===== config.mk =====
export PLATFORM = asap7
export DESIGN_NAME = bcd_display_mux
export DESIGN_NICKNAME = d
export VERILOG_FILES = /design/src/rtl/bcd_display_mux.sv
export SDC_FILE = /design/constraint.sdc
export NUM_CORES = 1
export LEC_CHECK = 0
export BUFFER_PORTS_ARGS = -buffer_cell BUFx4_ASAP7_75t_R
export CAP_MARGIN = 20
export CORE_ASPECT_RATIO = 0.75
export CORE_MARGIN = 1
export CORE_UTILIZATION = 62
export CORNER = BC
export DETAILED_ROUTE_END_ITERATION = 10
export PLACE_DENSITY = 0.84
export REMOVE_ABC_BUFFERS = 1
export SKIP_LAST_GASP = 1
export SLEW_MARGIN = 20
export SYNTH_ARGS = -nofsm -noshare
export SYNTH_HDL_FRONTEND = slang
export SYNTH_SLANG_ARGS = --single-unit

===== constraint.sdc =====
# times in ps, capacitances in fF
create_clock -name clk -period 578 [get_ports clk]
set_input_delay 28.9 -clock clk [delete_from_list [all_inputs] [get_ports clk]]
set_output_delay 28.9 -clock clk [all_outputs]
set_load 1 [all_outputs]

===== src/rtl/bcd_display_mux.sv =====
// Four-digit multiplexed seven-segment driver for packed BCD.
// Digits are latched once per frame so a scan never mixes two values.
module bcd_display_mux #(
   parameter int REFRESH_DIV = 4
) (
   input  logic        clk,
   input  logic        reset,
   input  logic        en,
   input  logic [15:0] digits,
   input  logic [3:0]  dp_in,
   input  logic        blank_lz,
   output logic [3:0]  an,
   output logic [6:0]  seg,
   output logic        dp,
   output logic        frame_done
);

   localparam int CW = (REFRESH_DIV > 1) ? $clog2(REFRESH_DIV) : 1;
   localparam logic [CW-1:0] DIV_LAST = CW'(REFRESH_DIV - 1);

   logic [CW-1:0] div_cnt_q, div_cnt_d;
   logic [1:0]    idx_q, idx_d;
   logic          active_q;
   logic [15:0]   shadow_q, shadow_d;
   logic [3:0]    dp_sh_q, dp_sh_d;
   logic [3:0]    an_q, an_d;
   logic [6:0]    seg_q, seg_d;
   logic          dp_q, dp_d;
   logic          fd_q;
   logic          load, wrap, blank;
   logic [3:0]    nib;

   always_comb begin
      div_cnt_d = div_cnt_q;
      idx_d     = idx_q;
      load      = 1'b0;
      wrap      = 1'b0;
      if (!active_q) begin
         div_cnt_d = '0;
         idx_d     = 2'd0;
         load      = 1'b1;
      end else if (div_cnt_q == DIV_LAST) begin
         div_cnt_d = '0;
         idx_d     = idx_q + 2'd1;
         wrap      = (idx_q == 2'd3);
         load      = wrap;
      end else begin
         div_cnt_d = div_cnt_q + 1'b1;
      end
      shadow_d = load ? digits : shadow_q;
      dp_sh_d  = load ? dp_in : dp_sh_q;
   end

   // A digit blanks only if it and every higher digit are zero with no dp.
   always_comb begin
      blank = blank_lz && (idx_d != 2'd0);
      for (int i = 0; i < 4; i++) begin
         if (i >= int'(idx_d)) begin
            if (shadow_d[4*i +: 4] != 4'd0 || dp_sh_d[i])
               blank = 1'b0;
         end
      end
   end

   always_comb begin
      nib = shadow_d[4*idx_d +: 4];
      unique case (nib)
         4'd0:    seg_d = 7'h40;
         4'd1:    seg_d = 7'h79;
         4'd2:    seg_d = 7'h24;
         4'd3:    seg_d = 7'h30;
         4'd4:    seg_d = 7'h19;
         4'd5:    seg_d = 7'h12;
         4'd6:    seg_d = 7'h02;
         4'd7:    seg_d = 7'h78;
         4'd8:    seg_d = 7'h00;
         4'd9:    seg_d = 7'h10;
         default: seg_d = 7'h3F;
      endcase
      an_d = ~(4'b0001 << idx_d);
      dp_d = ~dp_sh_d[idx_d];
      if (blank) begin
         an_d  = 4'hF;
         seg_d = 7'h7F;
         dp_d  = 1'b1;
      end
   end

   always_ff @(posedge clk) begin
      if (reset) begin
         div_cnt_q <= '0;
         idx_q     <= 2'd0;
         active_q  <= 1'b0;
         shadow_q  <= 16'h0;
         dp_sh_q   <= 4'h0;
         an_q      <= 4'hF;
         seg_q     <= 7'h7F;
         dp_q      <= 1'b1;
         fd_q      <= 1'b0;
      end else if (en) begin
         div_cnt_q <= div_cnt_d;
         idx_q     <= idx_d;
         active_q  <= 1'b1;
         shadow_q  <= shadow_d;
         dp_sh_q   <= dp_sh_d;
         an_q      <= an_d;
         seg_q     <= seg_d;
         dp_q      <= dp_d;
         fd_q      <= wrap;
      end else begin
         fd_q      <= 1'b0;
      end
   end

   assign an         = an_q;
   assign seg        = seg_q;
   assign dp         = dp_q;
   assign frame_done = fd_q;

endmodule


After elaboration in Yosys (flattened, before gate mapping):

Memory sizes are Yosys's and may differ from the RTL's.
Cells that the tools add are included.

* add/subtract/negate cells: 2
* $mul: 0
* divide/modulo/power cells: 0
* magnitude comparators: 4
* eq/ne operators: 2
* shifts and indexed selects: 2
* mux-type cells: 20
* bitwise gates (word level): 4
* reductions and logical operators: 11

Operator list (number)
* 16-bit two-way mux: 1
* 4-bit nonzero test: 4
* 16-bit by 5-bit indexed part select with 4-bit output: 1
* 1-bit two-way mux: 11
* 2-bit two-way mux: 4
* 4-bit two-way mux: 2
* 7-bit two-way mux: 1
* 2-bit by 1-bit adder with 2-bit output, second input constant: 2
* 2-bit == test, second input constant: 2
* 1-bit by 2-bit >= comparator with 1-bit output, first input constant: 2
* 1-bit logical OR: 4
* 4-bit NOT: 1
* 1-bit by 2-bit << shifter with 4-bit output, first input constant: 1
* 2-bit by 3-bit < comparator with 1-bit output, second input constant: 1
* 1-bit NOT: 3
* 3-bit OR reduction: 1
* 1-bit binary-select mux with 2-bit select: 1
* 2-bit >= comparator, first input constant: 1
* 2-bit nonzero test: 1
* 1-bit logical AND: 1

* register bits after elaboration: 38
* latch bits: 0
* bits in writable memories: 0
* bits in read-only memories: 112
* bits of input ports: 24
* output and inout port bits: 13
* word-level logic and storage cells: 55
* memories kept: 1

Memories
* (no name shown): words 16, bits a word 7, rd ports 1, clocked after memory_dff 0, wr ports 0, RTL line 67 `unique case (nib)`

Logic depth before layout (Yosys ltp):

Gate-level depths: netlist of run 1.

* depth in word-level cells: 14
* mapped depth: 11
* gate-level depth less buffers: 8

Worst setup path after synthesis of run 1:

OpenSTA, ideal clock, no wires.

* kind: flip-flop to flip-flop
* start point: register idx_q[1]
* end point: register seg_q[0], in the netlist seg[0]
* setup time: 15.0 ps
* data arrival time: 241.6 ps
* required time: 563.0 ps
* path slack: 321.4 ps
* cell stages (with the launch flop): 12
* buffers on the path: 3
* clock period less this slack: 256.6 ps
* cell sequence: DFFHQNx1 BUFx6f OR4x1 BUFx6f AND2x4 BUFx12f AND3x1 OR4x1 OA21x2 AOI21x1 XOR2x2 OA21x2

* longest elaborated chain between the ends: 14
* elaborated cells between the ends (all ways): 31

Ends and longest elaborated chain
* start: declaration: RTL line 22 `logic [1:0] idx_q, idx_d;`
* start signal: assignment: RTL line 102 `idx_q <= idx_d;`
* branches (longest 13 deep; another with memory read 16 x 7 bit)
* 7-bit two-way mux (*): RTL line 82 `if (blank) begin`
* end signal: assignment: RTL line 107 `seg_q <= seg_d;`
* end: declaration: RTL line 27 `logic [6:0] seg_q, seg_d;`

Mark *: on every way between the ends.
A chain may end at the register's enable or synchronous reset.

Worst setup path after layout of run 1:

* start point: register active_q
* end point: register seg_q[4], in the netlist seg[4]

* longest elaborated chain between the ends: 12
* elaborated cells between the ends (all ways): 27

Ends and longest elaborated chain
* start: declaration: RTL line 23 `logic active_q;`
* start signal: assignment: RTL line 93 `active_q <= 1'b0;`
* start signal: assignment: RTL line 103 `active_q <= 1'b1;`
* branches (longest 11 deep; another with memory read 16 x 7 bit)
* 7-bit two-way mux (*): RTL line 82

Marked as above.

==> metrics, run 1 <==
Synth Register Bits 38; Buf/Inv on CP 1; Arr. time, crit path around 350 ps; CTS buffer count 5; synth cell count leaders AO21x1 (44), DFFHQNx1 (38), INVx1 (27), NOR2x1 (26), AND2x2 (25); Post-CTS Setup Bufs 0; count of final setup violators 0; Synth cell types 34; CTS tree built; Crit Path Max Fanout 22; Root Buffer BUFx2; Mapped Area 33.59 µm²; first-pass GRT wire length 993 µm; worst skew pair latency 38 ps; FP Rows 23; Final Total Pwr 0.2233 mW; post-route setup slack ~260 ps; Die Y 8.374 µm; Tcrit/Tclk final 54.16%; vias in the first global route 2260; Residual DRC 0; Antenna Violating Nets Remaining 0; share of layout cells above drive strength 1 29.18%; dpl ws 269.0 ps; starting density of the core between 60% and 70%; number of diodes 0; clk buf depth 2; status finished clean; DIE WIDTH 10.50 µm; Mapped Cells 281; Slew Limit Fails 0; leakage power 24.35 nW; count leader, synth AO21x1; Ports 37; wire per inst about 1.7 µm; Fmax 3194 MHz; commonest register cell after synthesis DFFHQNx1; Die Area 87.92 µm²; Via Count 2429; Synth Area per Inst approximately 0.12 µm²; WS Path Type reg -> reg; kind of end point of the critical path flip-flop; Max IR drop VDD 2.181 mV; Min Clock Period, post-route 313.1 ps; register area share after synthesis 32.99%; pin count of the biggest net entering global routing 39; H-tree depth 2; worst path required time roughly 620 ps; grt total ovfl 0; RSZ-0062 raised after global routing false; # Max-Cap Violations 0; top cell type's share of synthesized area 32.99%; HP Class in -> reg; worst-margin pin slew around 140 ps; main area contributors after synthesis DFFHQNx1 (33%), AO21x1 (11%), NOR2x1 (6.8%); total track usage 8.801%; Via-to-Cell Ratio 6.920; skew final between 3 and 4 ps; CTS sink cnt 38; area grow syn2layout 10.33%; synth warn 1; Post-DP HPWL 454 µm; Top Family by Delay on Critical Path simple AND/OR/NAND/NOR gates; Post-CTS Resized 0; Core Area ~52 µm²; slowest cell delay on critical path 69 ps; critical path's slowest cell INVx1; pwr/cell area between 6000 and 7000 mW/mm²; ys async rst share 0%; Initial DRC Count 60; Worst setup SP type flip-flop; RePlAce Congestion 0.5192; critical-path cell list INVx1, AND3x1, AO21x1, OAI21x1, OR3x1, AND2x2, OR5x1, AO21x2; port bufs 36; WL final 600 µm; Hold-fix buffers, CTS 0; Reg clk slew, reported paths 24 ps; layout net count between 300 and 400; final hold violation count 0; Slew Limit Headroom 54.69%; Synth area leader DFFHQNx1; final setup TNS 0 ps; DR pass1 iterations 3
## layout make-up
cell class	count	area [µm²]
clock buffer	6	0.4811
multi-input combinational	198	19.30
tap	46	1.341
inverter	27	1.181
fill	310	15.25
sequential	38	11.08
timing repair buffer	36	3.674
## report_power, final
| group | internal, mW | switching [mW] |
|---|---|---|
| Sequential | 0.107 | 0.00580 |
| Combinational | 0.0345 | 0.0299 |
| Clock | 0.0159 | 0.0307 |
| Total | 0.157 | 0.0663 |
## metrics by stage
| step | hold WS, ps | instance area (µm²) | cells | util [%] |
|---|---|---|---|---|
| after floorplan | 23.63 | 31.57 | 263 | - |
| after global placement | 35.09 | 36.58 | 345 | 69.93 |
| after detailed placement | 35.34 | 36.58 | 345 | 69.93 |
| after CTS | 4.904 | 37.06 | 351 | 70.85 |
| after global routing | 4.362 | 37.06 | 351 | 70.85 |
| final | 5.086 | 37.06 | 351 | 70.85 |
## worst paths after layout
| check | from | to | slack (ps) | depth (start not counted) |
|---|---|---|---|---|
| worst min register to register | seg[1] | seg[1] | 36 | 1 |
| worst min-delay path | reset | div_cnt_q[1] | 5 | 2 |
| worst max-delay path | active_q | seg[4] | 265 | 8 |
| worst max register to register | active_q | seg[4] | 265 | 8 |
## logic make-up after synthesis
group | Yosys count | synth area share (%)
and+or+nand+nor | 123 | 34.16
DFF | 38 | 32.99
buffers and inverters | 45 | 9.549
xor gates and xnor gates | 2 | 0.9549
AOI/OAI and AO/OA | 73 | 22.35
## per-layer routing
layer | track usage, % | wire length (µm) | vias up
M7 | 0 | 0 | -
M6 | 0 | 0 | 0
M5 | 2.496 | 18 | 0
M4 | 2.807 | 60 | 25
M3 | 15.38 | 257 | 155
M2 | 22.40 | 263 | 1244
M1 | - | - | 1005
## cell usage in the layout, fill, tap and decap left out, drive strengths merged
| master | Yosys | layout |
|---|---|---|
| AND2 | 27 | 27 |
| AND3 | 16 | 16 |
| AND4 | 7 | 7 |
| AND5 | 1 | 1 |
| AO21 | 46 | 46 |
| AO221 | 1 | 1 |
| AO31 | 1 | 1 |
| AOI21 | 9 | 9 |
| AOI22 | 4 | 4 |
| BUF | 18 | 42 |
| DFFHQN | 38 | 38 |
| INV | 27 | 27 |
| NAND2 | 17 | 17 |
| NAND3 | 1 | 1 |
| NOR2 | 26 | 26 |
| NOR3 | 1 | 1 |
| OA21 | 4 | 4 |
| OA211 | 4 | 4 |
| OA31 | 1 | 1 |
| OAI21 | 3 | 3 |
| OR2 | 4 | 4 |
| OR3 | 8 | 8 |
| OR4 | 13 | 13 |
| OR5 | 2 | 2 |
| XNOR2 | 1 | 1 |
| XOR2 | 1 | 1 |
## state kept, by name, indices dropped and copies added (netlist names)
register and count:
shadow_q 16, div_cnt_q 2, seg 7, frame_done 1, dp 1, an 4, active_q 1, dp_sh_q 4
idx_q 2
Power figures use the tool's default switching activity.
==> inputs of run 2 (changes only) <==
- CORE_UTILIZATION: 62 -> 58
- PLACE_DENSITY: 0.84 -> 0.79
- clock period: 578 -> 320 ps (I/O delays scaled with it)
==> run 2 against run 1 <==
- critical path depth unchanged
- first-iteration DRC count is 22% higher
- wire length down 0.67%
- non-clock buffer count up 5
- die area is 5.4% higher
- combinational power is 83% higher
- utilization shrank 3.9 points
- global-route usage down 0.52 points
- final area grew 2.4%
- total power grew 94%
- critical path type unchanged
==> metrics, run 2 (synthesis gave the netlist of run 1 again) <==
status finished clean; Final Total Pwr 0.4339 mW; # Max-Cap Violations 0; placed cell area 37.11 µm²; skew final ~3.3 ps; Residual DRC 0; DR pass1 iterations 4; Root Buffer BUFx2; share of layout cells above drive strength 1 30.77%; WL final 596 µm; post-route setup slack 31.71 ps; Reg clk slew, reported paths 26 ps; total track usage under 10%; WS Path Type reg -> reg; fin util 66.98%; port bufs 36; number of diodes 0; CTS buffer count 5; worst path required time about 350 ps; dpl ws approximately 33 ps; Die Y 8.590 µm; layout net count 335; Hold-fix buffers, CTS 1; grt total ovfl 0; WHS between 3 and 4 ps; Min Clock Period, post-route 288.3 ps; worst skew pair latency 39 ps; P_int 0.3098 mW; Fmax between 3000 and 4000 MHz; final hold violation count 0; Routed M4 length roughly 60 µm; Placed Cells incl. Taps 351; leakage power around 25 nW; RSZ-0062 raised after global routing false; Switch Pwr 0.1241 mW; Biggest register shadow_q; RePlAce Congestion 0.5233; Post-CTS Resized 0; worst-margin pin slew 124.1 ps; total length of routed M3 wires 261 µm; FP Rows 24; wire per inst 1.656 µm; clock power share 26.1%; Worst setup SP type flip-flop; sequential power share a little under half; Crit Path Max Fanout 13; CTS sink cnt 38; Post-CTS Setup Bufs 0; final setup TNS 0 ps; pin count of the biggest net entering global routing 26; design area 37.97 µm²; Via Count 2488; Die Area just over 90 µm²; pwr/cell area 11430 mW/mm²; Antenna Violating Nets Remaining 0; Layout Cells excl Fill 360; first-pass GRT wire length 1008 µm; DIE WIDTH 10.79 µm; Max IR drop VDD 2.540 mV; Slew Limit Fails 0; Via-to-Cell Ratio 6.911; combinational share of power approximately 27%; clk buf depth 2; max reg flops 16; Core Area 56.69 µm²; H-tree depth 2; count of final setup violators 0; most common cell after layout, fill and taps aside AO21x1; vias in the first global route 2271; CTS tree built; starting density of the core between 50% and 60%; Ports 37; fillers ~320; area grow syn2layout 13.02%; Tcrit/Tclk final around 90%; Slew Limit Headroom 61.22%; kind of end point of the critical path flip-flop; Reg area roughly 11 µm²; HP Class in -> reg; Post-DP HPWL 453.4 µm; Arr. time, crit path 317 ps; commonest cells after routing, fill and taps aside AO21x1 (44), DFFHQNx1 (38), BUFx4 (36), INVx1 (27), NOR2x1 (26); Initial DRC Count 73; M2 WL 256 µm; area of the multi-input gates 19.30 µm²; Switching Fraction 28.61%
-- run 2: changes by cell type in the layout (fill, tap and decap cells not counted), sizes merged --
cell,previous run,this run
BUF,42,49
-- run 2: cell type report --
class / instances / area share [%]
Inverter: 27 / 3.111
Sequential cell: 38 / 29.19
Clock buffer: 8 / 2.074
Multi-Input combinational cell: 198 / 50.84
Timing Repair Buffer: 41 / 11.10
Tap cell: 48 / 3.687
-- run 2: worst paths after layout --
| kind | startpoint | endpoint | slack [ps] | depth (start not counted) |
|---|---|---|---|---|
| min reg2reg | seg[1] | seg[1] | 36 | 1 |
| max | div_cnt_q[0] | seg[3] | 32 | 8 |
| max reg2reg | div_cnt_q[0] | seg[3] | 32 | 8 |
| min | reset | div_cnt_q[1] | 3 | 3 |
-- run 2: power by group through the flow --
stage | Clock [mW] | Combinational [mW] | Sequential [mW]
global route | 0.119 | 0.123 | 0.203
global placement | 0 | 0.118 | 0.209
detailed placement | 0 | 0.118 | 0.209
CTS | 0.114 | 0.118 | 0.202
floorplan | 0 | 0.0872 | 0.208
finish | 0.113 | 0.118 | 0.202
-- run 2: layer usage --
metal	GRT usage, %	part of all wire, %	up-vias
M5	2.332	3.0	0
M1	-	-	1017
M6	0	0	0
M7	0	0	-
M2	20.68	43	1298
M3	14.50	44	144
M4	3.060	10	29
-- run 2: worst max-delay path, cell delays in order (launching register included) --
cell	delay (ps)
DFFHQNx1	57
OR3x1	47
NAND2x1	45
OR4x1	22
AND4x1	25
NOR2x1	19
OR4x1	29
OA31x2	20
AOI22x1	11
==> inputs of run 3 (changes only) <==
- CORE_UTILIZATION: 58 -> 62
- PLACE_DENSITY: 0.79 -> 0.84
- clock period: 320 -> 360 ps (I/O delays scaled with it)
==> run 3 against run 2 <==
- critical path depth rose by 1
- highest routed layer unchanged
- global-route usage rose by 0.38 points
- largest cell class unchanged
- flip-flop and latch count did not move
==> metrics, run 3 (synthesis gave the netlist of run 1 again) <==
share of layout cells above drive strength 1 30.32%; first-pass GRT wire length 984 µm; Via-to-Cell Ratio 6.930; HP Class in -> reg; worst path required time 387 ps; max reg flops 16; worst skew pair latency 39 ps; Biggest register shadow_q; Residual DRC 0; Top Family by Delay on Critical Path simple AND/OR/NAND/NOR gates; slowest cell delay on critical path ~60 ps; pwr/cell area 10200 mW/mm²; Initial DRC Count 92; DR pass1 iterations 4; total track usage 8.661%; commonest cells after routing, fill and taps aside AO21x1 (44), DFFHQNx1 (38), BUFx4 (36), INVx1 (27), NOR2x1 (26); Post-CTS Setup Bufs 0; pin count of the biggest net entering global routing 39; CTS sink cnt 38; kind of end point of the critical path flip-flop; # Max-Cap Violations 0; Reg clk slew, reported paths 27 ps; total length of routed M3 wires 246 µm; area of the multi-input gates 19.30 µm²; Antenna Violating Nets Remaining 0; grt total ovfl 0; leakage power 24.88 nW; Slew Limit Fails 0; worst-margin pin slew 126.8 ps; DIE WIDTH 10.50 µm; Slew Limit Headroom 60.37%; area grow syn2layout 11.98%; status finished clean; final hold violation count 0; Die Y 8.374 µm; skew final between 4 and 5 ps; clk buf depth 2; Worst setup SP type flip-flop; wire per inst 1.666 µm; Crit Path Max Fanout 9; Via Count 2467; Tcrit/Tclk final 81.31%; critical path's slowest cell DFFHQNx1; Max IR drop VDD 3.769 mV; Min Clock Period, post-route 292.7 ps; number of diodes 0; CTS tree built; fillers 308; H-tree depth 2; Root Buffer BUFx2; post-route setup slack just under 70 ps; Buf/Inv on CP 1; Fmax 3416 MHz; Core Area 52.31 µm²; most common cell after layout, fill and taps aside AO21x1; starting density of the core 64.21%; Post-DP HPWL 446.2 µm; RePlAce Congestion 0.5199; FP Rows 23; dpl ws roughly 76 ps; Reg area 11.08 µm²; Arr. time, crit path 320 ps; WL final between 500 and 600 µm; M2 WL 270 µm; layout net count about 330; count of final setup violators 0; CTS buffer count 5; WS Path Type reg -> reg; port bufs 36; Ports 37; RSZ-0062 raised after global routing false; final setup TNS 0 ps; critical-path cell list OR4x1, BUFx3, AND3x1, AO21x2, OAI21x1, OR3x1, AND2x2, NOR3x1, AOI22x1; vias in the first global route roughly 2200; Die Area 87.92 µm²; Routed M4 length 54 µm
run 3: cell types whose count changed in the layout (fill, tap and decap cells not counted), sizes merged:
cell,previous run,this run
BUF,49,47
run 3: worst reg2reg max path: cells and delay by family (launching register included):
kind | cells | stage delay, ps
AOI/OAI and AO/OA | 3 | 57
and+or+nand+nor | 5 | 130
buffers and inverters | 1 | 32
DFF | 1 | 61
run 3: worst paths after layout:
path             from            to  slack (ps)  cells past startpoint
max          idx_q[1]        seg[5]          67                      9
min             reset  div_cnt_q[1]           4                      3
max reg2reg  idx_q[1]        seg[5]          67                      9
min reg2reg    seg[2]        seg[2]          36                      1
run 3: metal layers:
layer	part of all wire, %	GRT usage, %	up-vias
M4	9.1	2.945	26
M2	46	21.90	1284
M6	0	0	0
M5	3.7	2.546	0
M1	-	-	1013
M7	0	0	-
M3	41	15.05	144
run 3: report_power, final:
part | leakage (nW) | switching [mW] | internal, mW
clock network | 0.576 | 0.0520 | 0.0476
logic | 18.5 | 0.0480 | 0.0556
registers | 5.81 | 0.00934 | 0.171
run 3: stage by stage:
step	power, mW	area (µm²)	hold WS, ps	std cells	util [%]
floorplan	0.2627	31.57	12.73	263	-
global placement	0.2887	36.76	35.14	347	70.26
detailed placement	0.2895	36.76	35.26	347	70.26
CTS	0.3834	37.62	5.019	356	71.91
global route	0.3933	37.62	4.373	356	71.91
finish	0.3836	37.62	4.153	356	71.91
run 3: area by class of cell:
cell class	count	share of cell area, %
flip-flops and latches	38	29.46
inverters	27	3.140
well taps	46	3.566
multi-input cells	198	51.32
clock buffers	8	2.093
repair buffers	39	10.43
run 3: what timing repair did:
| action | 4_1_cts | 5_1_grt |
|---|---|---|
| hold buffers | 1 | 0 |
| resized for setup | 0 | 0 |
| endpoints found under the hold margin | 1 | 0 |
